===== src/rtl/writeback_stage_if.sv =====
// -----------------------------------------------------------------------------
// writeback_stage_if
// Bundles the retiring-instruction bus from the memory stage, the data-memory
// read response, the error-clear input and the register-file write port of the
// writeback stage.
//
// Signals (directions seen from the writeback stage):
//   wb_i_ce, wb_i_opcode, wb_i_reg_wr, wb_i_memtoreg, wb_i_jal, wb_i_addr_rd,
//   wb_i_alu_value, wb_i_pc, wb_i_byte_off   : retiring instruction (in)
//   wb_i_mem_ack, wb_i_mem_rdata             : memory read response (in)
//   wb_i_err_clr                             : clears the sticky error (in)
//   wb_o_ready, wb_o_stall                   : upstream flow control (out)
//   wb_o_reg_wr, wb_o_addr_rd, wb_o_data_rd  : register-file write port (out)
//   wb_o_err                                 : sticky memory-timeout flag (out)
//
// Modports:
//   master : the driving side (memory stage / memory / register file)
//   slave  : the writeback stage itself
// -----------------------------------------------------------------------------
interface writeback_stage_if #(
    parameter int DWIDTH       = 32,
    parameter int AWIDTH       = 5,
    parameter int OPCODE_WIDTH = 6
);
    logic                    wb_i_ce;
    logic                    wb_o_ready;
    logic [OPCODE_WIDTH-1:0] wb_i_opcode;
    logic                    wb_i_reg_wr;
    logic                    wb_i_memtoreg;
    logic                    wb_i_jal;
    logic [AWIDTH-1:0]       wb_i_addr_rd;
    logic [DWIDTH-1:0]       wb_i_alu_value;
    logic [DWIDTH-1:0]       wb_i_pc;
    logic [1:0]              wb_i_byte_off;
    logic                    wb_i_mem_ack;
    logic [DWIDTH-1:0]       wb_i_mem_rdata;
    logic                    wb_i_err_clr;
    logic                    wb_o_reg_wr;
    logic [AWIDTH-1:0]       wb_o_addr_rd;
    logic [DWIDTH-1:0]       wb_o_data_rd;
    logic                    wb_o_stall;
    logic                    wb_o_err;

    modport master (
        output wb_i_ce, wb_i_opcode, wb_i_reg_wr, wb_i_memtoreg, wb_i_jal,
               wb_i_addr_rd, wb_i_alu_value, wb_i_pc, wb_i_byte_off,
               wb_i_mem_ack, wb_i_mem_rdata, wb_i_err_clr,
        input  wb_o_ready, wb_o_reg_wr, wb_o_addr_rd, wb_o_data_rd,
               wb_o_stall, wb_o_err
    );

    modport slave (
        input  wb_i_ce, wb_i_opcode, wb_i_reg_wr, wb_i_memtoreg, wb_i_jal,
               wb_i_addr_rd, wb_i_alu_value, wb_i_pc, wb_i_byte_off,
               wb_i_mem_ack, wb_i_mem_rdata, wb_i_err_clr,
        output wb_o_ready, wb_o_reg_wr, wb_o_addr_rd, wb_o_data_rd,
               wb_o_stall, wb_o_err
    );
endinterface


===== src/rtl/writeback_stage.sv =====
// -----------------------------------------------------------------------------
// writeback_stage
// Final pipeline stage. Accepts one retiring instruction per cycle, selects its
// result (link value, extracted load data or ALU value) and drives the
// register-file write port. Loads wait in WAIT_MEM for a memory acknowledge,
// stalling upstream; a load not acknowledged within TIMEOUT cycles is dropped
// and raises a sticky error flag.
//
// Ports:
//   wb_clk  : clock
//   wb_rst  : asynchronous, active-low reset
//   wb_if   : writeback_stage_if.slave (instruction bus, memory response,
//             error clear, flow control, register-file write port, error)
//
// All outputs are taken from registered state only.
// -----------------------------------------------------------------------------
module writeback_stage #(
    parameter int DWIDTH       = 32,
    parameter int AWIDTH       = 5,
    parameter int OPCODE_WIDTH = 6,
    parameter int TIMEOUT      = 16
) (
    input logic              wb_clk,
    input logic              wb_rst,
    writeback_stage_if.slave wb_if
);

    localparam int CW = (TIMEOUT > 2) ? $clog2(TIMEOUT) : 1;
    localparam logic [CW-1:0] CNT_LAST = CW'(TIMEOUT - 1);

    localparam logic [OPCODE_WIDTH-1:0] OP_LB  = OPCODE_WIDTH'(32'h20);
    localparam logic [OPCODE_WIDTH-1:0] OP_LH  = OPCODE_WIDTH'(32'h21);
    localparam logic [OPCODE_WIDTH-1:0] OP_LBU = OPCODE_WIDTH'(32'h24);
    localparam logic [OPCODE_WIDTH-1:0] OP_LHU = OPCODE_WIDTH'(32'h25);

    typedef enum logic [1:0] {
        IDLE     = 2'd0,
        WAIT_MEM = 2'd1,
        COMMIT   = 2'd2
    } state_t;

    state_t                  state_q,    state_d;
    logic [CW-1:0]           cnt_q,      cnt_d;
    logic [OPCODE_WIDTH-1:0] opcode_q,   opcode_d;
    logic                    reg_wr_q,   reg_wr_d;
    logic [AWIDTH-1:0]       addr_rd_q,  addr_rd_d;
    logic [1:0]              byte_off_q, byte_off_d;
    logic                    out_wr_q,   out_wr_d;
    logic [AWIDTH-1:0]       out_addr_q, out_addr_d;
    logic [DWIDTH-1:0]       out_data_q, out_data_d;
    logic                    err_q,      err_d;

    logic accept;
    logic timeout_hit;

    // Little-endian lane extraction of a loaded word.
    function automatic logic [DWIDTH-1:0] load_extract(
        input logic [OPCODE_WIDTH-1:0] op,
        input logic [1:0]              off,
        input logic [DWIDTH-1:0]       word
    );
        logic [7:0]        b;
        logic [15:0]       h;
        logic [DWIDTH-1:0] r;
        b = word[{off, 3'b000} +: 8];
        h = word[{off[1], 4'b0000} +: 16];
        case (op)
            OP_LB:   r = {{(DWIDTH-8){b[7]}}, b};
            OP_LBU:  r = {{(DWIDTH-8){1'b0}}, b};
            OP_LH:   r = {{(DWIDTH-16){h[15]}}, h};
            OP_LHU:  r = {{(DWIDTH-16){1'b0}}, h};
            default: r = word;
        endcase
        return r;
    endfunction

    always_ff @(posedge wb_clk or negedge wb_rst) begin
        if (!wb_rst) begin
            state_q    <= IDLE;
            cnt_q      <= '0;
            opcode_q   <= '0;
            reg_wr_q   <= 1'b0;
            addr_rd_q  <= '0;
            byte_off_q <= '0;
            out_wr_q   <= 1'b0;
            out_addr_q <= '0;
            out_data_q <= '0;
            err_q      <= 1'b0;
        end else begin
            state_q    <= state_d;
            cnt_q      <= cnt_d;
            opcode_q   <= opcode_d;
            reg_wr_q   <= reg_wr_d;
            addr_rd_q  <= addr_rd_d;
            byte_off_q <= byte_off_d;
            out_wr_q   <= out_wr_d;
            out_addr_q <= out_addr_d;
            out_data_q <= out_data_d;
            err_q      <= err_d;
        end
    end

    // The committed address/data/enable are resolved on the transition into
    // COMMIT and held in dedicated output registers, so a following load can
    // overwrite the captured fields while the write port keeps its last value.
    always_comb begin
        state_d     = state_q;
        cnt_d       = cnt_q;
        opcode_d    = opcode_q;
        reg_wr_d    = reg_wr_q;
        addr_rd_d   = addr_rd_q;
        byte_off_d  = byte_off_q;
        out_wr_d    = 1'b0;
        out_addr_d  = out_addr_q;
        out_data_d  = out_data_q;
        accept      = 1'b0;
        timeout_hit = 1'b0;

        case (state_q)
            IDLE, COMMIT: begin
                state_d = IDLE;
                accept  = wb_if.wb_i_ce;
            end
            WAIT_MEM: begin
                if (wb_if.wb_i_mem_ack) begin
                    state_d    = COMMIT;
                    cnt_d      = '0;
                    out_wr_d   = reg_wr_q && (addr_rd_q != '0);
                    out_addr_d = addr_rd_q;
                    out_data_d = load_extract(opcode_q, byte_off_q,
                                              wb_if.wb_i_mem_rdata);
                end else if (cnt_q == CNT_LAST) begin
                    state_d     = IDLE;
                    cnt_d       = '0;
                    timeout_hit = 1'b1;
                end else begin
                    cnt_d = cnt_q + 1'b1;
                end
            end
            default: state_d = IDLE;
        endcase

        if (accept) begin
            opcode_d   = wb_if.wb_i_opcode;
            reg_wr_d   = wb_if.wb_i_reg_wr;
            addr_rd_d  = wb_if.wb_i_addr_rd;
            byte_off_d = wb_if.wb_i_byte_off;
            if (wb_if.wb_i_memtoreg && !wb_if.wb_i_jal) begin
                state_d = WAIT_MEM;
                cnt_d   = '0;
            end else begin
                // Link value wins over ALU; memtoreg with jal never waits.
                state_d    = COMMIT;
                out_wr_d   = wb_if.wb_i_reg_wr && (wb_if.wb_i_addr_rd != '0);
                out_addr_d = wb_if.wb_i_addr_rd;
                out_data_d = wb_if.wb_i_jal ? (wb_if.wb_i_pc + DWIDTH'(4))
                                            : wb_if.wb_i_alu_value;
            end
        end

        // Set has priority over clear.
        if (timeout_hit)
            err_d = 1'b1;
        else if (wb_if.wb_i_err_clr)
            err_d = 1'b0;
        else
            err_d = err_q;
    end

    assign wb_if.wb_o_stall   = (state_q == WAIT_MEM);
    assign wb_if.wb_o_ready   = (state_q != WAIT_MEM);
    assign wb_if.wb_o_reg_wr  = out_wr_q;
    assign wb_if.wb_o_addr_rd = out_addr_q;
    assign wb_if.wb_o_data_rd = out_data_q;
    assign wb_if.wb_o_err     = err_q;

endmodule


===== src/flat_wrapper.sv =====
// flat-port wrapper written by rule: the top's interface ports become plain ports
module writeback_stage_flat 
#(
    parameter int DWIDTH       = 32,
    parameter int AWIDTH       = 5,
    parameter int OPCODE_WIDTH = 6,
    parameter int TIMEOUT      = 16
)
  (wb_clk, wb_rst, wb_if_wb_i_ce, wb_if_wb_i_opcode, wb_if_wb_i_reg_wr, wb_if_wb_i_memtoreg, wb_if_wb_i_jal, wb_if_wb_i_addr_rd, wb_if_wb_i_alu_value, wb_if_wb_i_pc, wb_if_wb_i_byte_off, wb_if_wb_i_mem_ack, wb_if_wb_i_mem_rdata, wb_if_wb_i_err_clr, wb_if_wb_o_ready, wb_if_wb_o_reg_wr, wb_if_wb_o_addr_rd, wb_if_wb_o_data_rd, wb_if_wb_o_stall, wb_if_wb_o_err);
  writeback_stage_if #(.DWIDTH(DWIDTH), .AWIDTH(AWIDTH), .OPCODE_WIDTH(OPCODE_WIDTH)) wb_if_i ();
  input logic wb_clk;
  input logic wb_rst;
  input wire logic [$bits(wb_if_i.wb_i_ce)-1:0] wb_if_wb_i_ce;
  input wire logic [$bits(wb_if_i.wb_i_opcode)-1:0] wb_if_wb_i_opcode;
  input wire logic [$bits(wb_if_i.wb_i_reg_wr)-1:0] wb_if_wb_i_reg_wr;
  input wire logic [$bits(wb_if_i.wb_i_memtoreg)-1:0] wb_if_wb_i_memtoreg;
  input wire logic [$bits(wb_if_i.wb_i_jal)-1:0] wb_if_wb_i_jal;
  input wire logic [$bits(wb_if_i.wb_i_addr_rd)-1:0] wb_if_wb_i_addr_rd;
  input wire logic [$bits(wb_if_i.wb_i_alu_value)-1:0] wb_if_wb_i_alu_value;
  input wire logic [$bits(wb_if_i.wb_i_pc)-1:0] wb_if_wb_i_pc;
  input wire logic [$bits(wb_if_i.wb_i_byte_off)-1:0] wb_if_wb_i_byte_off;
  input wire logic [$bits(wb_if_i.wb_i_mem_ack)-1:0] wb_if_wb_i_mem_ack;
  input wire logic [$bits(wb_if_i.wb_i_mem_rdata)-1:0] wb_if_wb_i_mem_rdata;
  input wire logic [$bits(wb_if_i.wb_i_err_clr)-1:0] wb_if_wb_i_err_clr;
  output wire logic [$bits(wb_if_i.wb_o_ready)-1:0] wb_if_wb_o_ready;
  output wire logic [$bits(wb_if_i.wb_o_reg_wr)-1:0] wb_if_wb_o_reg_wr;
  output wire logic [$bits(wb_if_i.wb_o_addr_rd)-1:0] wb_if_wb_o_addr_rd;
  output wire logic [$bits(wb_if_i.wb_o_data_rd)-1:0] wb_if_wb_o_data_rd;
  output wire logic [$bits(wb_if_i.wb_o_stall)-1:0] wb_if_wb_o_stall;
  output wire logic [$bits(wb_if_i.wb_o_err)-1:0] wb_if_wb_o_err;
  assign wb_if_i.wb_i_ce = wb_if_wb_i_ce;
  assign wb_if_i.wb_i_opcode = wb_if_wb_i_opcode;
  assign wb_if_i.wb_i_reg_wr = wb_if_wb_i_reg_wr;
  assign wb_if_i.wb_i_memtoreg = wb_if_wb_i_memtoreg;
  assign wb_if_i.wb_i_jal = wb_if_wb_i_jal;
  assign wb_if_i.wb_i_addr_rd = wb_if_wb_i_addr_rd;
  assign wb_if_i.wb_i_alu_value = wb_if_wb_i_alu_value;
  assign wb_if_i.wb_i_pc = wb_if_wb_i_pc;
  assign wb_if_i.wb_i_byte_off = wb_if_wb_i_byte_off;
  assign wb_if_i.wb_i_mem_ack = wb_if_wb_i_mem_ack;
  assign wb_if_i.wb_i_mem_rdata = wb_if_wb_i_mem_rdata;
  assign wb_if_i.wb_i_err_clr = wb_if_wb_i_err_clr;
  assign wb_if_wb_o_ready = wb_if_i.wb_o_ready;
  assign wb_if_wb_o_reg_wr = wb_if_i.wb_o_reg_wr;
  assign wb_if_wb_o_addr_rd = wb_if_i.wb_o_addr_rd;
  assign wb_if_wb_o_data_rd = wb_if_i.wb_o_data_rd;
  assign wb_if_wb_o_stall = wb_if_i.wb_o_stall;
  assign wb_if_wb_o_err = wb_if_i.wb_o_err;
  writeback_stage #(.DWIDTH(DWIDTH), .AWIDTH(AWIDTH), .OPCODE_WIDTH(OPCODE_WIDTH), .TIMEOUT(TIMEOUT)) u_core (.wb_clk(wb_clk), .wb_rst(wb_rst), .wb_if(wb_if_i));
endmodule

===== config.mk =====
export PLATFORM = ihp-sg13g2
export DESIGN_NAME = writeback_stage_flat
export DESIGN_NICKNAME = d
export VERILOG_FILES = /design/src/rtl/writeback_stage_if.sv /design/src/rtl/writeback_stage.sv /design/src/flat_wrapper.sv
export SDC_FILE = /design/constraint.sdc
export NUM_CORES = 1
export LEC_CHECK = 0
export ABC_AREA = 1
export BUFFER_PORTS_ARGS = -buffer_cell sg13g2_buf_2
export CAP_MARGIN = 20
export CORE_UTILIZATION = 51
export DETAILED_ROUTE_END_ITERATION = 10
export PLACE_DENSITY = 0.83
export SYNTH_ARGS = -nofsm -noshare
export SYNTH_HDL_FRONTEND = slang
export SYNTH_SLANG_ARGS = --single-unit

===== constraint.sdc =====
create_clock -name wb_clk -period 3.1 [get_ports wb_clk]
set_input_delay 0.155 -clock wb_clk [delete_from_list [all_inputs] [get_ports wb_clk]]
set_output_delay 0.155 -clock wb_clk [all_outputs]
set_load 0.01 [all_outputs]

===== ihp-sg13g2_excerpts/config.mk =====
# From ihp-sg13g2/config.mk (excerpt)
# The design's config.mk overrides what is set with ?=.
export DONT_USE_CELLS += \
sg13g2_lgcp_1 \
sg13g2_sighold \
sg13g2_slgcp_1 \
sg13g2_dfrbp_2
export IO_PLACER_V ?= Metal2
export IO_PLACER_H ?= Metal3
export MIN_ROUTING_LAYER    ?= Metal2
export MAX_ROUTING_LAYER    ?= Metal5

===== ihp-sg13g2_excerpts/tech.lef =====
# From ihp-sg13g2/lef/sg13g2_tech.lef (excerpt)
LAYER Metal1
  TYPE ROUTING ;
  DIRECTION HORIZONTAL ;
  PITCH 0.42 ;
  WIDTH 0.16 ;
END Metal1
LAYER Metal2
  TYPE ROUTING ;
  DIRECTION VERTICAL ;
  PITCH 0.48 ;
  WIDTH 0.20 ;
END Metal2
LAYER Metal3
  TYPE ROUTING ;
  DIRECTION HORIZONTAL ;
  PITCH 0.42 ;
  WIDTH 0.20 ;
END Metal3
LAYER Metal4
  TYPE ROUTING ;
  DIRECTION VERTICAL ;
  PITCH 0.48 ;
  WIDTH 0.20 ;
END Metal4
LAYER Metal5
  TYPE ROUTING ;
  DIRECTION HORIZONTAL ;
  PITCH 0.42 ;
  WIDTH 0.20 ;
END Metal5
# From ihp-sg13g2/lef/sg13g2_stdcell.lef (excerpt)
SITE CoreSite
  CLASS CORE ;
  SIZE 0.48 BY 3.78 ;
END CoreSite

===== ihp-sg13g2_excerpts/setRC.tcl =====
# From ihp-sg13g2/setRC.tcl (excerpt)
# Resistance in kohm and capacitance in pF, per um of wire. Final timing uses extracted values instead.
set_layer_rc -layer Metal2 -resistance 2.53519E-03 -capacitance 1.69121E-04
set_layer_rc -layer Metal3 -resistance 1.54329E-03 -capacitance 1.82832E-04
set_layer_rc -layer Metal4 -resistance 6.31424E-04 -capacitance 1.66454E-04
set_layer_rc -layer Metal5 -resistance 6.84051E-04 -capacitance 8.57431E-05
set_wire_rc -signal -resistance 2.07259E-03 -capacitance 1.73072E-04
set_wire_rc -clock -resistance 2.48603E-03 -capacitance 1.44812E-04

===== ihp-sg13g2_excerpts/cells.lib =====
/* Excerpt of the cell library that the flow read, with its values unchanged. It holds, for a
   selection of cell families, the type with the most total area after synthesis of run 1. Some
   cells of the worst setup path after synthesis of run 1 are included. Some of that path's arcs
   have their delay table, with only the index points near the path's slews and loads. Further
   tables are examples, with their first few index points only. Other cells, attributes and tables
   are omitted. */
/* ihp-sg13g2/lib/sg13g2_stdcell_typ_1p20V_25C.lib */
library (sg13g2_stdcell_typ_1p20V_25C) {
  delay_model : table_lookup;
  capacitive_load_unit (1,pf);
  leakage_power_unit : "1pW";
  time_unit : "1ns";
  voltage_unit : "1V";
  nom_temperature : 25;
  nom_voltage : 1.2;
  operating_conditions (sg13g2_stdcell_typ_1p20V_25C) {
    process : 1;
    temperature : 25;
    voltage : 1.2;
  }
  lu_table_template (TIMING_DELAY_7x7ds1) {
    variable_1 : input_net_transition;
    variable_2 : total_output_net_capacitance;
  }
  power_lut_template (passive_POWER_7x1ds1) {
    variable_1 : input_transition_time;
  }
  cell (sg13g2_a21oi_1) {
    area : 9.072;
    cell_leakage_power : 114.477;
    pin (Y) {
      direction : "output";
      function : "!((A1*A2)+B1)";
    }
    pin (A1) {
      direction : "input";
      capacitance : 0.00301392;
      rise_capacitance : 0.00298592;
      fall_capacitance : 0.00304192;
    }
    pin (A2) {
      direction : "input";
      capacitance : 0.00304949;
      rise_capacitance : 0.00309582;
      fall_capacitance : 0.00300316;
    }
    pin (B1) {
      direction : "input";
      capacitance : 0.00287829;
      rise_capacitance : 0.0029488;
      fall_capacitance : 0.00280779;
    }
  }
  cell (sg13g2_dfrbpq_1) {
    area : 48.9888;
    cell_leakage_power : 510.516;
    pin (Q) {
      direction : "output";
      function : "IQ";
    }
    pin (CLK) {
      direction : "input";
      capacitance : 0.00276968;
      rise_capacitance : 0.00296935;
      fall_capacitance : 0.00253673;
      internal_power () {
        rise_power (passive_POWER_7x1ds1) {
          index_1 ("0.0186, 0.0966");
          values ( \
            "0.0110468, 0.0106605" \
          );
        }
      }
    }
    pin (D) {
      direction : "input";
      capacitance : 0.00141962;
      rise_capacitance : 0.00140953;
      fall_capacitance : 0.00142972;
    }
    pin (RESET_B) {
      direction : "input";
      capacitance : 0.00508666;
      rise_capacitance : 0.00509659;
      fall_capacitance : 0.00507838;
    }
    ff (IQ,IQN) {
      clear : "RESET_B'";
      clocked_on : "CLK";
      next_state : "D";
    }
  }
  cell (sg13g2_inv_1) {
    area : 5.4432;
    cell_leakage_power : 63.0032;
    pin (Y) {
      direction : "output";
      function : "!(A)";
    }
    pin (A) {
      direction : "input";
      capacitance : 0.00286745;
      rise_capacitance : 0.0029192;
      fall_capacitance : 0.00281571;
    }
  }
  cell (sg13g2_nand2_1) {
    area : 7.2576;
    cell_leakage_power : 81.2456;
    pin (Y) {
      direction : "output";
      function : "!(A*B)";
      timing () {
        related_pin : "A";
        timing_sense : negative_unate;
        timing_type : combinational;
        cell_rise (TIMING_DELAY_7x7ds1) {
          index_1 ("0.0186, 0.0966");
          index_2 ("0.001, 0.0234");
          values ( \
            "0.022718, 0.0868603", \
            "0.0437056, 0.129513" \
          );
        }
      }
    }
    pin (A) {
      direction : "input";
      capacitance : 0.00288593;
      rise_capacitance : 0.00292764;
      fall_capacitance : 0.00284422;
    }
    pin (B) {
      direction : "input";
      capacitance : 0.00297812;
      rise_capacitance : 0.00309603;
      fall_capacitance : 0.0028602;
    }
  }
  cell (sg13g2_nand3_1) {
    area : 9.072;
    pin (Y) {
      direction : "output";
      function : "!(A*B*C)";
      timing () {
        related_pin : "C";
        timing_sense : negative_unate;
        timing_type : combinational;
        cell_fall (TIMING_DELAY_7x7ds1) {
          index_1 ("0.0186, 0.0966");
          index_2 ("0.001, 0.0234");
          values ( \
            "0.0571511, 0.192513", \
            "0.0828929, 0.223763" \
          );
        }
      }
    }
    pin (A) {
      direction : "input";
      capacitance : 0.00287977;
      rise_capacitance : 0.00291574;
      fall_capacitance : 0.0028438;
    }
    pin (B) {
      direction : "input";
      capacitance : 0.00300949;
      rise_capacitance : 0.00311491;
      fall_capacitance : 0.00290407;
    }
    pin (C) {
      direction : "input";
      capacitance : 0.00297917;
      rise_capacitance : 0.00310025;
      fall_capacitance : 0.00285809;
    }
  }
  cell (sg13g2_nand4_1) {
    area : 10.8864;
    pin (Y) {
      direction : "output";
      function : "!(A*B*C*D)";
      timing () {
        related_pin : "A";
        timing_sense : negative_unate;
        timing_type : combinational;
        cell_fall (TIMING_DELAY_7x7ds1) {
          index_1 ("0.0966, 0.174");
          index_2 ("0.001, 0.0234");
          values ( \
            "0.0832838, 0.269501", \
            "0.101703, 0.302745" \
          );
        }
      }
    }
    pin (A) {
      direction : "input";
      capacitance : 0.00287103;
      rise_capacitance : 0.00290247;
      fall_capacitance : 0.00283958;
    }
    pin (B) {
      direction : "input";
      capacitance : 0.00301034;
      rise_capacitance : 0.00310698;
      fall_capacitance : 0.00291369;
    }
    pin (C) {
      direction : "input";
      capacitance : 0.00302907;
      rise_capacitance : 0.00313842;
      fall_capacitance : 0.00291972;
    }
    pin (D) {
      direction : "input";
      capacitance : 0.00299934;
      rise_capacitance : 0.00312127;
      fall_capacitance : 0.00287742;
    }
  }
  cell (sg13g2_nor2_1) {
    area : 7.2576;
    cell_leakage_power : 82.9235;
    pin (Y) {
      direction : "output";
      function : "!(A+B)";
    }
    pin (A) {
      direction : "input";
      capacitance : 0.00304068;
      rise_capacitance : 0.00301218;
      fall_capacitance : 0.00306918;
    }
    pin (B) {
      direction : "input";
      capacitance : 0.00291906;
      rise_capacitance : 0.00299277;
      fall_capacitance : 0.00284534;
    }
  }
  cell (sg13g2_nor3_2) {
    area : 16.3296;
    pin (Y) {
      direction : "output";
      function : "!(A+B+C)";
      timing () {
        related_pin : "C";
        timing_sense : negative_unate;
        timing_type : combinational;
        cell_rise (TIMING_DELAY_7x7ds1) {
          index_1 ("0.0966, 0.174, 0.3294");
          index_2 ("0.001, 0.0468, 0.078");
          values ( \
            "0.0695274, 0.282839, 0.420789", \
            "0.0837911, 0.313448, 0.451341", \
            "0.103388, 0.372808, 0.514885" \
          );
        }
      }
    }
    pin (A) {
      direction : "input";
      capacitance : 0.00575969;
      rise_capacitance : 0.00569391;
      fall_capacitance : 0.00582547;
    }
    pin (B) {
      direction : "input";
      capacitance : 0.0057518;
      rise_capacitance : 0.00575015;
      fall_capacitance : 0.00575344;
    }
    pin (C) {
      direction : "input";
      capacitance : 0.00557185;
      rise_capacitance : 0.00574315;
      fall_capacitance : 0.00540054;
    }
  }
}

# Yosys cells after proc, flatten, opt, wreduce, memory -nomap -nowiden
# Cells that the tools add are included.
[totals]
wordCells = 62
ff_bits = 59
inputBits = 117
[op_classes]
n_reduce_logical = 9
add_sub_neg = 2
n_mux = 30
eq_ne = 9
n_shift = 2
[op_table]
columns = ["cell", "n"]
rows = [
  ["2-to-1 mux 32 bit", 5],
  ["one-hot mux 32 bit (4 select lines)", 1],
  ["adder 32 x 3 -> 32 bit (second input constant)", 1],
  ["variable part select 32 x 6 -> 16 bit", 1],
  ["variable part select 32 x 6 -> 8 bit", 1],
  ["== test 6 bit (second input constant)", 4],
  ["2-to-1 mux 4 bit", 5],
  ["2-to-1 mux 5 bit", 4],
  ["2-to-1 mux 1 bit", 10],
  ["2-to-1 mux 2 bit", 5],
  ["nonzero test 5 bit", 2],
  ["adder 4 x 1 -> 4 bit (second input constant)", 1],
  ["== test 4 bit (second input constant)", 1],
  ["!= test 4 x 2 -> 1 bit (second input constant)", 1],
  ["logical AND 1 bit", 3],
  ["== test 2 x 1 -> 1 bit (second input constant)", 1],
  ["== test 2 bit (second input constant)", 1],
  ["zero test 2 bit", 1],
  ["!= test 2 x 1 -> 1 bit (second input constant)", 1],
  ["nonzero test 2 bit", 1],
  ["OR reduction 2 bit", 1],
  ["zero test 1 bit", 1],
]

# Logic depth before layout (Yosys ltp)
# Gate-level depths: netlist of run 1.
[depth]
ltp_word = 6
depth_mapped = 15
ltp_nobuf = 15

# Worst setup path before layout of run 1
# OpenSTA, ideal clock, no wires.
[synth_path]
kind = "input -> register"
from = "in wb_if_wb_i_pc[4]"
to = "reg u_core.out_data_q[31], in the netlist u_core.wb_if.wb_o_data_rd[31]"
setup_time_ns = 0.118
t_arrival_ns = 2.140
setup_slack_ns = 0.842
cell_stages = 15
n_path_buf = 0
path_cell_list = "nand3_1 > nor3_2 > nand4_1 > nor3_2 > nand4_1 > nor3_2 > nand4_1 > nor3_2 > nand4_1 > nor3_2 > nand3_1 > nand2_1 > nand3_1 > nand2_1 > nand2_2"
[synth_between]
elab_chain_len = 4
[synth_rtl]
columns = ["element", "line_no", "source"]
rows = [
  ["start: declaration", "flat_wrapper.sv:20", "input wire logic [$bits(wb_if_i.wb_i_pc)-1:0] wb_if_wb_i_pc;"],
  ["adder 32 x 3 -> 32 bit", "writeback_stage.sv:156", "out_data_d = wb_if.wb_i_jal ? (wb_if.wb_i_pc + DWIDTH'(4))"],
  ["2-to-1 mux 32 bit", "writeback_stage.sv:156", ""],
  ["2-to-1 mux 32 bit", "writeback_stage.sv:148", "if (wb_if.wb_i_memtoreg && !wb_if.wb_i_jal) begin"],
  ["2-to-1 mux 32 bit", "writeback_stage.sv:143", "if (accept) begin"],
  ["named net u_core.out_data_d[31]", "writeback_stage.sv:50", "logic [DWIDTH-1:0] out_data_q, out_data_d;"],
  ["end signal: assignment", "writeback_stage.sv:98", "out_data_q <= out_data_d;"],
  ["end: declaration", "writeback_stage.sv:50", ""],
]
# The timed path passes the listed nets, and every way through them passes these cells.
# A chain may end at the register's enable or synchronous reset.

# Worst setup path in the final report of run 1
[layout_path]
from = "in wb_if_wb_i_pc[2]"
to = "reg u_core.out_data_q[31], in the netlist u_core.wb_if.wb_o_data_rd[31]"
# Same word-level chain as after synthesis.

# Use of the excerpt's cells after synthesis of run 1
[synth_cells_by_type]
columns = ["cell", "n", "total_area_um2"]
rows = [
  ["dfrbpq_1", 59, 2890.3],
  ["a21oi_1", 57, 517.1],
  ["nand2_1", 56, 406.4],
  ["nor2_1", 55, 399.2],
  ["inv_1", 50, 272.2],
  ["nand3_1", 14, 127.0],
  ["nor3_2", 5, 81.6],
  ["nand4_1", 6, 65.3],
  ["types not in the excerpt (19)", 167, 1902.7],
  ["all cells", 469, 6661.9],
]

# Worst setup path after synthesis of run 1, arc by arc
# OpenSTA, ideal clock, no wires.
[synth_path_start]
kind = "input -> register"
input_arrival_ns = 0.1550
[synth_path_arcs]
columns = ["cell", "pins", "edges", "in_slew_ns", "load_cap_pF", "cell_delay_ns", "out_arrival_ns"]
rows = [
  ["nand3_1", "C->Y", "rise->fall", 0.0000, 0.0141, 0.1294, 0.2844],
  ["nor3_2", "C->Y", "fall->rise", 0.1366, 0.0088, 0.1144, 0.3988],
  ["nand4_1", "A->Y", "rise->fall", 0.1072, 0.0136, 0.1920, 0.5908],
  ["nor3_2", "C->Y", "fall->rise", 0.1892, 0.0174, 0.1692, 0.7600],
  ["nand4_1", "A->Y", "rise->fall", 0.1634, 0.0166, 0.2380, 0.9980],
  ["nor3_2", "C->Y", "fall->rise", 0.2259, 0.0088, 0.1318, 1.1298],
  ["nand4_1", "A->Y", "rise->fall", 0.1200, 0.0141, 0.2003, 1.3301],
  ["nor3_2", "C->Y", "fall->rise", 0.1955, 0.0141, 0.1540, 1.4841],
  ["nand4_1", "A->Y", "rise->fall", 0.1460, 0.0111, 0.1832, 1.6673],
  ["nor3_2", "C->Y", "fall->rise", 0.1697, 0.0169, 0.1624, 1.8297],
  ["nand3_1", "A->Y", "rise->fall", 0.1581, 0.0057, 0.1165, 1.9463],
  ["nand2_1", "A->Y", "fall->rise", 0.0934, 0.0029, 0.0501, 1.9964],
  ["nand3_1", "A->Y", "rise->fall", 0.0379, 0.0028, 0.0617, 2.0581],
  ["nand2_1", "A->Y", "fall->rise", 0.0518, 0.0057, 0.0470, 2.1051],
  ["nand2_2", "A->Y", "rise->fall", 0.0409, 0.0014, 0.0347, 2.1398],
]
[synth_capture]
t_arrival_ns = 2.1398
required_ns = 2.9816
setup_slack_ns = 0.8418

==> impl_metrics.json, run 1 <==
{
  "nets": 793,
  "status": "finished, violations left",
  "period_share_pct": 82.81,
  "port_buffers": 157,
  "diodes": 0,
  "drcViolationCount": 0,
  "powerDensity_nw_per_um2": 254.3,
  "cts_buffer_depth": 2,
  "p_sw_share_pct": 21.66,
  "timing.final.ws_setup_ns": 0.5328,
  "violations": "fanout limit",
  "synth.avg_cell_area_um2": 14.21,
  "slew_headroom_pct": 84.01,
  "netlist.area_leader.share_pct": 43.39,
  "rrSetupSlack_ns": 0.99,
  "initial_core_util_pct": 53.43,
  "regToRegStartpoint": "u_core.state_q[0]",
  "syn-num-nets": 586,
  "synthesis.area_um2": 6662,
  "slew_violations": 0,
  "cts_buffers": 17,
  "grt_max_degree": 17,
  "seqPwrFrac_pct": 54.5,
  "hold_viol_final": 0,
  "cts_tree": "done",
  "cts_root_buf": "buf_4",
  "drive_above_1_share_pct": 26.66,
  "antenna_found_initial": 0,
  "intPower_mw": 1.752,
  "gp_congestion": 0.5686,
  "vdd_drop_max_mv": 7.062,
  "cp.required_ns": 3.32,
  "synth_seq_cells": 59,
  "hold_class": "input port to flop",
  "drtPass1Iterations": 4,
  "vias_per_cell": 6.261,
  "cts_max_level": 4,
  "switchingPower_uw": 484.5,
  "setup_viol": 0,
  "finClkSkew_ns": 0.004318,
  "rows": 29,
  "hold_path_end": "u_core.state_q[0]",
  "end_kind": "flop",
  "core_area_um2": 12470,
  "grt_usage_pct": 11.21,
  "die_w_um": 149.3,
  "hold_depth": 3,
  "max_cap_violations": 0,
  "nWellTaps": 0,
  "path_clk_slew_ns": 0.03,
  "yosysMostFrequentCell": "dfrbpq_1",
  "reg2reg_to": "u_core.wb_if.wb_o_data_rd[0]",
  "ys_top_cells_by_area": "dfrbpq_1, a21oi_1, nand2_1",
  "criticalPathCategory": "input port to flop",
  "layout-area-overhead-vs-synth_pct": 31.97,
  "yosysUniqueCellTypes": 27,
  "tns_ns": 0,
  "drt-total-wl_um": 18610,
  "period_needed_ns": 2.567,
  "drv_fanout": 1,
  "hold_start": "wb_if_wb_i_ce",
  "vias": 4251,
  "ys_seq_area_share_pct": 43.39,
  "rsz0062_at_grt": "false",
  "comb_power_share_pct": 17.8,
  "synthFlopType": "dfrbpq_1",
  "p_clk_share_pct": 27.7,
  "crit_path_start_kind": "input port",
  "leakage_nw": 286.3,
  "reg2reg_depth": 11,
  "grt_overflow": 0,
  "syn_inst": 469,
  "dp_hpwl_um": 15460,
  "synthTopCellsByCount": "dfrbpq_1, a21oi_1, nand2_1",
  "worst-path-max-fanout": 5,
  "die_h_um": 149.3,
  "clock_latency_ns": 0.33,
  "worstPathArrival_ns": 2.78,
  "cts_sinks": 59,
  "yosys_warnings": 1,
  "grt_pass1_vias": 4115,
  "tightestPinTransition_ns": 0.4009,
  "wl_per_cell_um": 27.41,
  "cts-resized-gates": 0,
  "drt_iter0_drc": 360,
  "max_freq_ghz": 0.3895,
  "post-cts-setup-buffers": 0,
  "drtAntennaViolNets": 0,
  "dieArea_um2": 22290,
  "grt_pass1_wl_um": 27410,
  "post-place-ws_ns": 0.2233,
  "synth_top_area_cell": "dfrbpq_1",
  "io-pin-count": 158
}
==> worst max path at each step <==
stage	start	endpoint	slack [ns]	depth (start not counted)
3_5_place_dp	wb_if_wb_i_pc[2]	u_core.wb_if.wb_o_data_rd[31]	0.22	16
4_1_cts	wb_if_wb_i_pc[2]	u_core.wb_if.wb_o_data_rd[31]	0.57	16
5_1_grt	wb_if_wb_i_pc[2]	u_core.wb_if.wb_o_data_rd[31]	0.20	16
3_3_place_gp	wb_if_wb_i_pc[3]	u_core.wb_if.wb_o_data_rd[31]	0.40	16
2_1_floorplan	wb_if_wb_i_pc[4]	u_core.wb_if.wb_o_data_rd[31]	0.84	15
6_report	wb_if_wb_i_pc[2]	u_core.wb_if.wb_o_data_rd[31]	0.53	16
==> per-stage QoR <==
| stage | cell area [um2] | total power, mW | hold slack [ns] | cells | utilization (%) |
|---|---|---|---|---|---|
| finish | 8793 | 2.236 | 0.02835 | 679 | 70.51 |
| global route | 8793 | 2.323 | 0.0007312 | 679 | 70.51 |
| CTS | 8678 | 2.232 | 0.0004028 | 672 | 69.59 |
| detailed placement | 8178 | 1.609 | 0.2813 | 645 | 65.58 |
| global placement | 8178 | 1.598 | 0.2797 | 645 | 65.58 |
| floorplan | 6662 | 1.408 | 0.2360 | 469 | - |
==> state kept, by name (all words and copies together), names as in the netlist <==
register,flops
u_core.addr_rd_q,5
u_core.wb_if.wb_o_err,1
u_core.byte_off_q,2
u_core.state_q,2
u_core.reg_wr_q,1
u_core.cnt_q,4
u_core.opcode_q,6
u_core.wb_if.wb_o_addr_rd,5
u_core.wb_if.wb_o_data_rd,32
u_core.wb_if.wb_o_reg_wr,1
==> worst max-delay path, cell delays in order <==
cell	delay, ns
buf_2	0.08
nand3_1	0.16
nor3_2	0.15
nand4_1	0.35
nor3_2	0.24
nand4_1	0.23
nor3_2	0.15
nand4_1	0.20
nor3_2	0.20
nand4_1	0.22
nor3_2	0.25
nand3_1	0.16
nand2_1	0.06
nand3_1	0.07
nand2_1	0.06
nand2_2	0.04
==> layout make-up <==
type                            count  area [um2]
Inverter                           50       272.2
Clock inverter                      5       27.22
Timing Repair Buffer              213        1940
Fill cell                         619        3678
Multi-Input combinational cell    335        3271
Sequential cell                    59        2890
Clock buffer                       17       391.9
==> timing repair <==
action | CTS | global route
hold endpoints to repair | 5 | 7
setup endpoints to repair | 0 | 0
hold buffers | 5 | 7
==> cells in the final DEF, fill, tap and decap left out, types with 3 or more instances in the layout <==
cell	instances
buf_2	157
dfrbpq_1	59
a21oi_1	57
nand2_1	56
inv_1	55
nor2_1	55
buf_1	44
o21ai_1	28
a221oi_1	27
nor3_1	18
buf_8	16
a22oi_1	15
mux2_1	15
nand3_1	14
a21o_1	12
dlygate4sd3_1	12
nand2b_1	8
nand4_1	6
nor3_2	5
or2_1	4
and2_1	4
nor4_1	3
xnor2_1	3
==> power groups by stage <==
stage                     combinational (mW)  sequential (mW)  clock [mW]
after detailed placement               0.383             1.23           0
after global routing                   0.434             1.23       0.661
final                                  0.397             1.22       0.620
after CTS                              0.388             1.22       0.625
after floorplan                        0.173             1.23           0
after global placement                 0.374             1.22           0
==> cells by family after synthesis <==
logic type                Yosys count  synth area share (%)
and+or+nand+nor                   178                 22.17
buffers and inverters              75                 7.517
xor gates and xnor gates            3                0.6537
AOI/OAI and AO/OA                 139                 22.19
DFF                                59                 43.39
muxes                              15                 4.085
==> routing by layer <==
| layer | global-route usage [%] | vias to the layer above | wire length [um] |
|---|---|---|---|
| Metal5 | 0 | - | 12 |
| Metal1 | - | 2103 | - |
| Metal2 | 29.02 | 1966 | 9590 |
| Metal4 | 0.1863 | 2 | 1098 |
| Metal3 | 17.01 | 180 | 7911 |
(Power assumes the default switching activity.)
==> run 2: changes to the inputs <==
--- a/config.mk
+++ b/config.mk
@@ -8,9 +8,9 @@
 export ABC_AREA = 1
 export BUFFER_PORTS_ARGS = -buffer_cell sg13g2_buf_2
 export CAP_MARGIN = 20
-export CORE_UTILIZATION = 51
+export CORE_UTILIZATION = 46
 export DETAILED_ROUTE_END_ITERATION = 10
-export PLACE_DENSITY = 0.83
+export PLACE_DENSITY = 0.79
 export SYNTH_ARGS = -nofsm -noshare
 export SYNTH_HDL_FRONTEND = slang
 export SYNTH_SLANG_ARGS = --single-unit
==> constraint.sdc (replaced) <==
create_clock -name wb_clk -period 2.2 [get_ports wb_clk]
set_input_delay 0.11 -clock wb_clk [delete_from_list [all_inputs] [get_ports wb_clk]]
set_output_delay 0.11 -clock wb_clk [all_outputs]
set_load 0.01 [all_outputs]
==> run 2 against run 1 <==
  * The run still ends with fanout limit unresolved
  * Combinational power increased by 46%
  * Count of clock-buffer cells in the layout unchanged
  * Sequential power grew 41%
  * Core utilization is 5.7 points lower
  * Clock power increased by 40%
  * Power grew 42%
  * Critical path type unchanged
==> impl_metrics.json, run 2 (same netlist as run 1, synthesis figures left out) <==
{
  "drt-total-wl_um": 19540,
  "reg2reg_depth": 12,
  "final_cell_mix": "buf_2, dfrbpq_1, a21oi_1",
  "vias": 4347,
  "layout-area-overhead-vs-synth_pct": 36.68,
  "drtAntennaViolNets": 0,
  "worst_hold_slack_ns": 0.01374,
  "initial_core_util_pct": 47.38,
  "crit_path_start_kind": "input port",
  "nWellTaps": 0,
  "drt_iter0_drc": 388,
  "vias_per_cell": 6.192,
  "utilization_pct": 64.76,
  "diodes": 0,
  "path_clk_slew_ns": 0.03,
  "end_kind": "flop",
  "gp_congestion": 0.5609,
  "dieArea_um2": 24130,
  "cp.required_ns": 2.42,
  "cts_tree": "done",
  "reg2reg_to": "u_core.wb_if.wb_o_data_rd[27]",
  "cts_max_level": 4,
  "rrSetupSlack_ns": 0.31,
  "max_cap_violations": 0,
  "cts_sinks": 59,
  "clock_latency_ns": 0.33,
  "p_total_mw": 3.170,
  "setup_viol": 0,
  "antenna_found_initial": 0,
  "finClkSkew_ns": 0.004075,
  "die_w_um": 155.4,
  "grt_pass1_wl_um": 29210,
  "die_h_um": 155.4,
  "final_area_um2": 9106,
  "status": "finished, violations left",
  "io-pin-count": 158,
  "period_share_pct": 91.09,
  "hold_depth": 3,
  "cts_buffer_depth": 2,
  "nets": 816,
  "worstPathArrival_ns": 2.22,
  "drcViolationCount": 0,
  "vdd_drop_max_mv": 13.33,
  "mostFrequentLayoutCell": "buf_2",
  "regToRegStartpoint": "u_core.opcode_q[4]",
  "cts_buffers": 17,
  "rows": 31,
  "largest_reg_flops": 32,
  "period_needed_ns": 2.004,
  "rsz0062_at_grt": "false",
  "hold_start": "wb_if_wb_i_alu_value[30]",
  "tightestPinTransition_ns": 0.3447,
  "wl_per_cell_um": 27.83,
  "drv_fanout": 1,
  "leakage_nw": 368.1,
  "max_freq_ghz": 0.4990,
  "core_area_um2": 14060,
  "grt_pass1_vias": 4318,
  "drtPass1Iterations": 5,
  "hold_viol_final": 0,
  "grt_overflow": 0,
  "violations": "fanout limit",
  "worst-path-max-fanout": 5,
  "drive_above_1_share_pct": 26.21,
  "slew_headroom_pct": 86.25,
  "cts_root_buf": "buf_4",
  "powerDensity_nw_per_um2": 348.1,
  "slew_violations": 0,
  "grt_max_degree": 17,
  "dp_hpwl_um": 16020,
  "port_buffers": 157,
  "grt_usage_pct": 10.83,
  "hold_class": "input port to flop",
  "hold_path_end": "u_core.wb_if.wb_o_data_rd[30]",
  "placed_cell_area_um2": 8239,
  "criticalPathCategory": "input port to flop"
}
[run 2: cell types whose count changed in the layout (fill, tap and decap cells not counted), sizes merged]
cell | before | now
buf | 218 | 227
dlygate4sd3 | 12 | 26
[run 2: stage by stage]
stage / cells / setup WS [ns] / setup TNS [ns]
floorplan: 469 / -0.01324 / -0.01324
global placement: 653 / -0.03691 / -0.03691
detailed placement: 653 / -0.1265 / -0.3511
CTS: 699 / 0.2152 / 0
global route: 702 / 0.05844 / 0
finish: 702 / 0.1960 / 0
[run 2: how the worst max path moves through the flow]
stage,from,to,slack [ns]
after detailed placement,wb_if_wb_i_pc[3],u_core.wb_if.wb_o_data_rd[31],-0.13
after global routing,wb_if_wb_i_pc[2],u_core.wb_if.wb_o_data_rd[31],0.06
after floorplan,wb_if_wb_i_pc[4],u_core.wb_if.wb_o_data_rd[31],-0.01
after global placement,wb_if_wb_i_pc[3],u_core.wb_if.wb_o_data_rd[31],-0.04
after CTS,wb_if_wb_i_pc[3],u_core.wb_if.wb_o_data_rd[31],0.22
final,wb_if_wb_i_pc[3],u_core.wb_if.wb_o_data_rd[31],0.20
[run 2: repair_timing]
item	in CTS	in global routing
gates resized for setup	0	0
setup buffers	0	1
endpoints found under the setup margin	0	1
hold buffers	24	2
hold endpoints to repair	28	2
[run 2: cell type report]
cell class,instances,area [um2]
fillers,743,4955
flip-flops and latches,59,2890
clock buffers,17,391.9
multi-input cells,335,3271
repair buffers,236,2253
inverters,50,272.2
clock inverters,5,27.22
[run 2: critical path, cell delays in order]
cell and delay (ns):
buf_2 0.07, nand3_1 0.13, nor3_2 0.12, nand4_1 0.12, buf_1 0.15, nor3_2 0.10, nand4_1 0.19, nor3_2 0.15
nand4_1 0.21, nor3_2 0.14, nand4_1 0.16, nor3_2 0.14, buf_8 0.11, nand3_1 0.10, nand2_1 0.06, nand3_1 0.07
nand2_1 0.06, nand2_2 0.04
[run 2: power breakdown]
part           internal (mW)  switching [mW]  total (mW)
logic                  0.276           0.305       0.581
clock network          0.554           0.316       0.870
registers               1.65          0.0660        1.72
[run 2: layer usage]
| metal | vias up | global-route usage, % | wire [um] |
|---|---|---|---|
| Metal1 | 2141 | - | - |
| Metal2 | 2006 | 28.31 | 10250 |
| Metal3 | 194 | 16.29 | 8250 |
| Metal4 | 6 | 0.03784 | 985 |
| Metal5 | - | 0.04448 | 49 |
==> run 3: changes to the inputs <==
--- a/config.mk
+++ b/config.mk
@@ -5,10 +5,9 @@
 export SDC_FILE = /design/constraint.sdc
 export NUM_CORES = 1
 export LEC_CHECK = 0
-export ABC_AREA = 1
 export BUFFER_PORTS_ARGS = -buffer_cell sg13g2_buf_2
 export CAP_MARGIN = 20
-export CORE_UTILIZATION = 46
+export CORE_UTILIZATION = 47
 export DETAILED_ROUTE_END_ITERATION = 10
 export PLACE_DENSITY = 0.79
 export SYNTH_ARGS = -nofsm -noshare
==> run 3 against run 2 <==
  * The flow still finishes with violations (fanout limit)
  * Non-clock buffer count is 9 higher
  * Area after synthesis rose by 9.6%
  * Final cell count grew 1.0%
  * Core utilization rose by 0.79 points
  * Power increased by 5.6%
  * Count of clock-buffer cells in the layout unchanged
  * Critical path depth fell by 11
  * Synthesized cell count up 2.3%
  * Routed wire length rose by 11%
  * Via count increased by 7.2%
  * Worst setup slack improved by 0.073 ns
  * Largest power group unchanged
==> impl_metrics.json, run 3 <==
{
  "drt-total-wl_um": 21620,
  "syn_inst": 480,
  "vdd_drop_max_mv": 9.806,
  "path_clk_slew_ns": 0.03,
  "antenna_found_initial": 0,
  "synthTopCellsByCount": "dfrbpq_1, o21ai_1, nand2_1",
  "yosysMostFrequentCell": "dfrbpq_1",
  "violations": "fanout limit",
  "slew_violations": 0,
  "io-pin-count": 158,
  "cts_buffers": 17,
  "criticalPathCategory": "flop to flop",
  "gp_congestion": 0.5597,
  "worst_hold_slack_ns": 0.01716,
  "dieArea_um2": 25480,
  "synthesis.area_um2": 7299,
  "grt_pass1_vias": 4588,
  "hold_viol_final": 0,
  "tightestPinTransition_ns": 0.4910,
  "timing.final.ws_setup_ns": 0.2694,
  "end_kind": "flop",
  "rows": 32,
  "tns_ns": 0,
  "cts-resized-gates": 0,
  "cts_tree": "done",
  "ys_seq_area_share_pct": 39.60,
  "diodes": 0,
  "ys_top_cells_by_area": "dfrbpq_1, a221oi_1, o21ai_1",
  "final_cell_mix": "buf_2, dfrbpq_1, o21ai_1, dlygate4sd3_1, buf_1",
  "grt_usage_pct": 11.27,
  "period_share_pct": 87.76,
  "nFillCells": 750,
  "drv_fanout": 1,
  "wl_per_cell_um": 30.49,
  "period_needed_ns": 1.931,
  "worst-path-max-fanout": 8,
  "max_freq_ghz": 0.5180,
  "setup_viol": 0,
  "initial_core_util_pct": 48.54,
  "vias_per_cell": 6.571,
  "nets": 823,
  "drive_above_1_share_pct": 25.67,
  "finClkSkew_ns": 0.006856,
  "largest_reg_flops": 32,
  "worstPathArrival_ns": 2.14,
  "cts_buffer_depth": 2,
  "synthFlopType": "dfrbpq_1",
  "hold_class": "input port to asynchronous set/reset pin",
  "drcViolationCount": 0,
  "dp_hpwl_um": 17170,
  "cts_sinks": 59,
  "port_buffers": 157,
  "die_h_um": 159.6,
  "netlist.area_leader.share_pct": 39.60,
  "leakage_nw": 395.8,
  "mostFrequentLayoutCell": "buf_2",
  "utilization_pct": 65.55,
  "grt_pass1_wl_um": 32210,
  "synth_comb_area_leader": "simple AND/OR/NAND/NOR gates",
  "yosys_warnings": 1,
  "drtAntennaViolNets": 0,
  "drtPass1Iterations": 4,
  "post-cts-setup-buffers": 0,
  "synth_compound_area_share_pct": 18.69,
  "synth_mux_area_share_pct": 5.519,
  "status": "finished, violations left",
  "grt_overflow": 0,
  "rsz0062_at_grt": "false",
  "yosys.area_share.simple_pct": 24.98,
  "cp.required_ns": 2.41,
  "synth_seq_cells": 59,
  "grt_max_degree": 17,
  "die_w_um": 159.6,
  "synth_top_area_cell": "dfrbpq_1",
  "syn-num-nets": 597,
  "vias": 4659,
  "p_total_mw": 3.346,
  "max_cap_violations": 0,
  "cts_max_level": 4,
  "post-place-ws_ns": 0.6694,
  "clock_latency_ns": 0.34,
  "powerDensity_nw_per_um2": 339.5,
  "layout-area-overhead-vs-synth_pct": 35.05,
  "yosysUniqueCellTypes": 37,
  "crit_path_start_kind": "flop",
  "drt_iter0_drc": 487,
  "synth.avg_cell_area_um2": 15.21,
  "synth-xor-area-share_pct": 4.773,
  "cts_root_buf": "buf_4",
  "reg2reg_depth": 7,
  "nWellTaps": 0,
  "postCtsHoldBufs": 43,
  "core_area_um2": 15040,
  "slew_headroom_pct": 80.42
}
run 3: cell count changes after synthesis, moves of 8 or more:
cell and delta:
a21oi_1 -38, nand2_1 -17, xor2_1 +17, and2_1 +13
nor2_1 -27, and4_1 +8, buf_2 +11, nand2b_1 +9
o21ai_1 +19, nor3_1 -15, inv_1 -30, nand4_1 +12
or2_1 +8
run 3: cells by family (layout without fill, tap and decap cells):
| family | Yosys count | after routing |
|---|---|---|
| AND/OR/NAND/NOR | 195 | 195 |
| AO/OA/AOI/OAI | 123 | 123 |
| flip-flops | 59 | 59 |
| XOR/XNOR | 24 | 24 |
| buffers and inverters | 59 | 288 |
| multiplexers | 20 | 20 |
run 3: critical path: stages, from the launching register on:
cell and delay (ns):
dfrbpq_1 0.21, nor2b_1 0.30, and2_1 0.18, buf_1 0.21
and2_2 0.19, buf_1 0.18, a221oi_1 0.11, dlygate4sd3_1 0.42
run 3: per-stage QoR:
| stage | instances | instance area, um2 |
|---|---|---|
| final | 709 | 9858 |
| after CTS | 705 | 9792 |
| after global placement | 640 | 8671 |
| after detailed placement | 640 | 8671 |
| after global routing | 709 | 9858 |
| after floorplan | 480 | 7299 |
run 3: report_power, final:
part / internal [mW] / switching (mW) / total, mW
registers: 1.67 / 0.0859 / 1.75
clock network: 0.554 / 0.319 / 0.873
logic: 0.370 / 0.351 / 0.721
total: 2.59 / 0.755 / 3.35
run 3: layout make-up:
class                           instances  area, um2  share of cell area [%]
Inverter                               21      119.8                   1.215
Multi-Input combinational cell        362       3939                   39.96
Clock buffer                           17      391.9                   3.976
Timing Repair Buffer                  245       2489                   25.25
Clock inverter                          5      27.22                  0.2761
Sequential cell                        59       2890                   29.32
run 3: metal layers:
layer   global-route usage, %  routed length, um  vias to the layer above
Metal5                      0                 47                        -
Metal4                  1.030               1556                        6
Metal3                  16.57               9089                      242
Metal2                  29.13              10920                     2167
Metal1                      -                  -                     2244
run 3: worst paths after layout:
| path | startpoint | end | slack, ns |
|---|---|---|---|
| max | u_core.state_q[0] | u_core.wb_if.wb_o_data_rd[22] | 0.27 |
| min | wb_rst | u_core.wb_if.wb_o_data_rd[21] | 0.02 |
| max reg2reg | u_core.state_q[0] | u_core.wb_if.wb_o_data_rd[22] | 0.27 |
| min reg2reg | u_core.wb_if.wb_o_err | u_core.wb_if.wb_o_err | 0.29 |
| max in group asynchronous | wb_rst | u_core.reg_wr_q | 1.64 |
| min in group wb_clk | wb_if_wb_i_alu_value[16] | u_core.wb_if.wb_o_data_rd[16] | 0.02 |
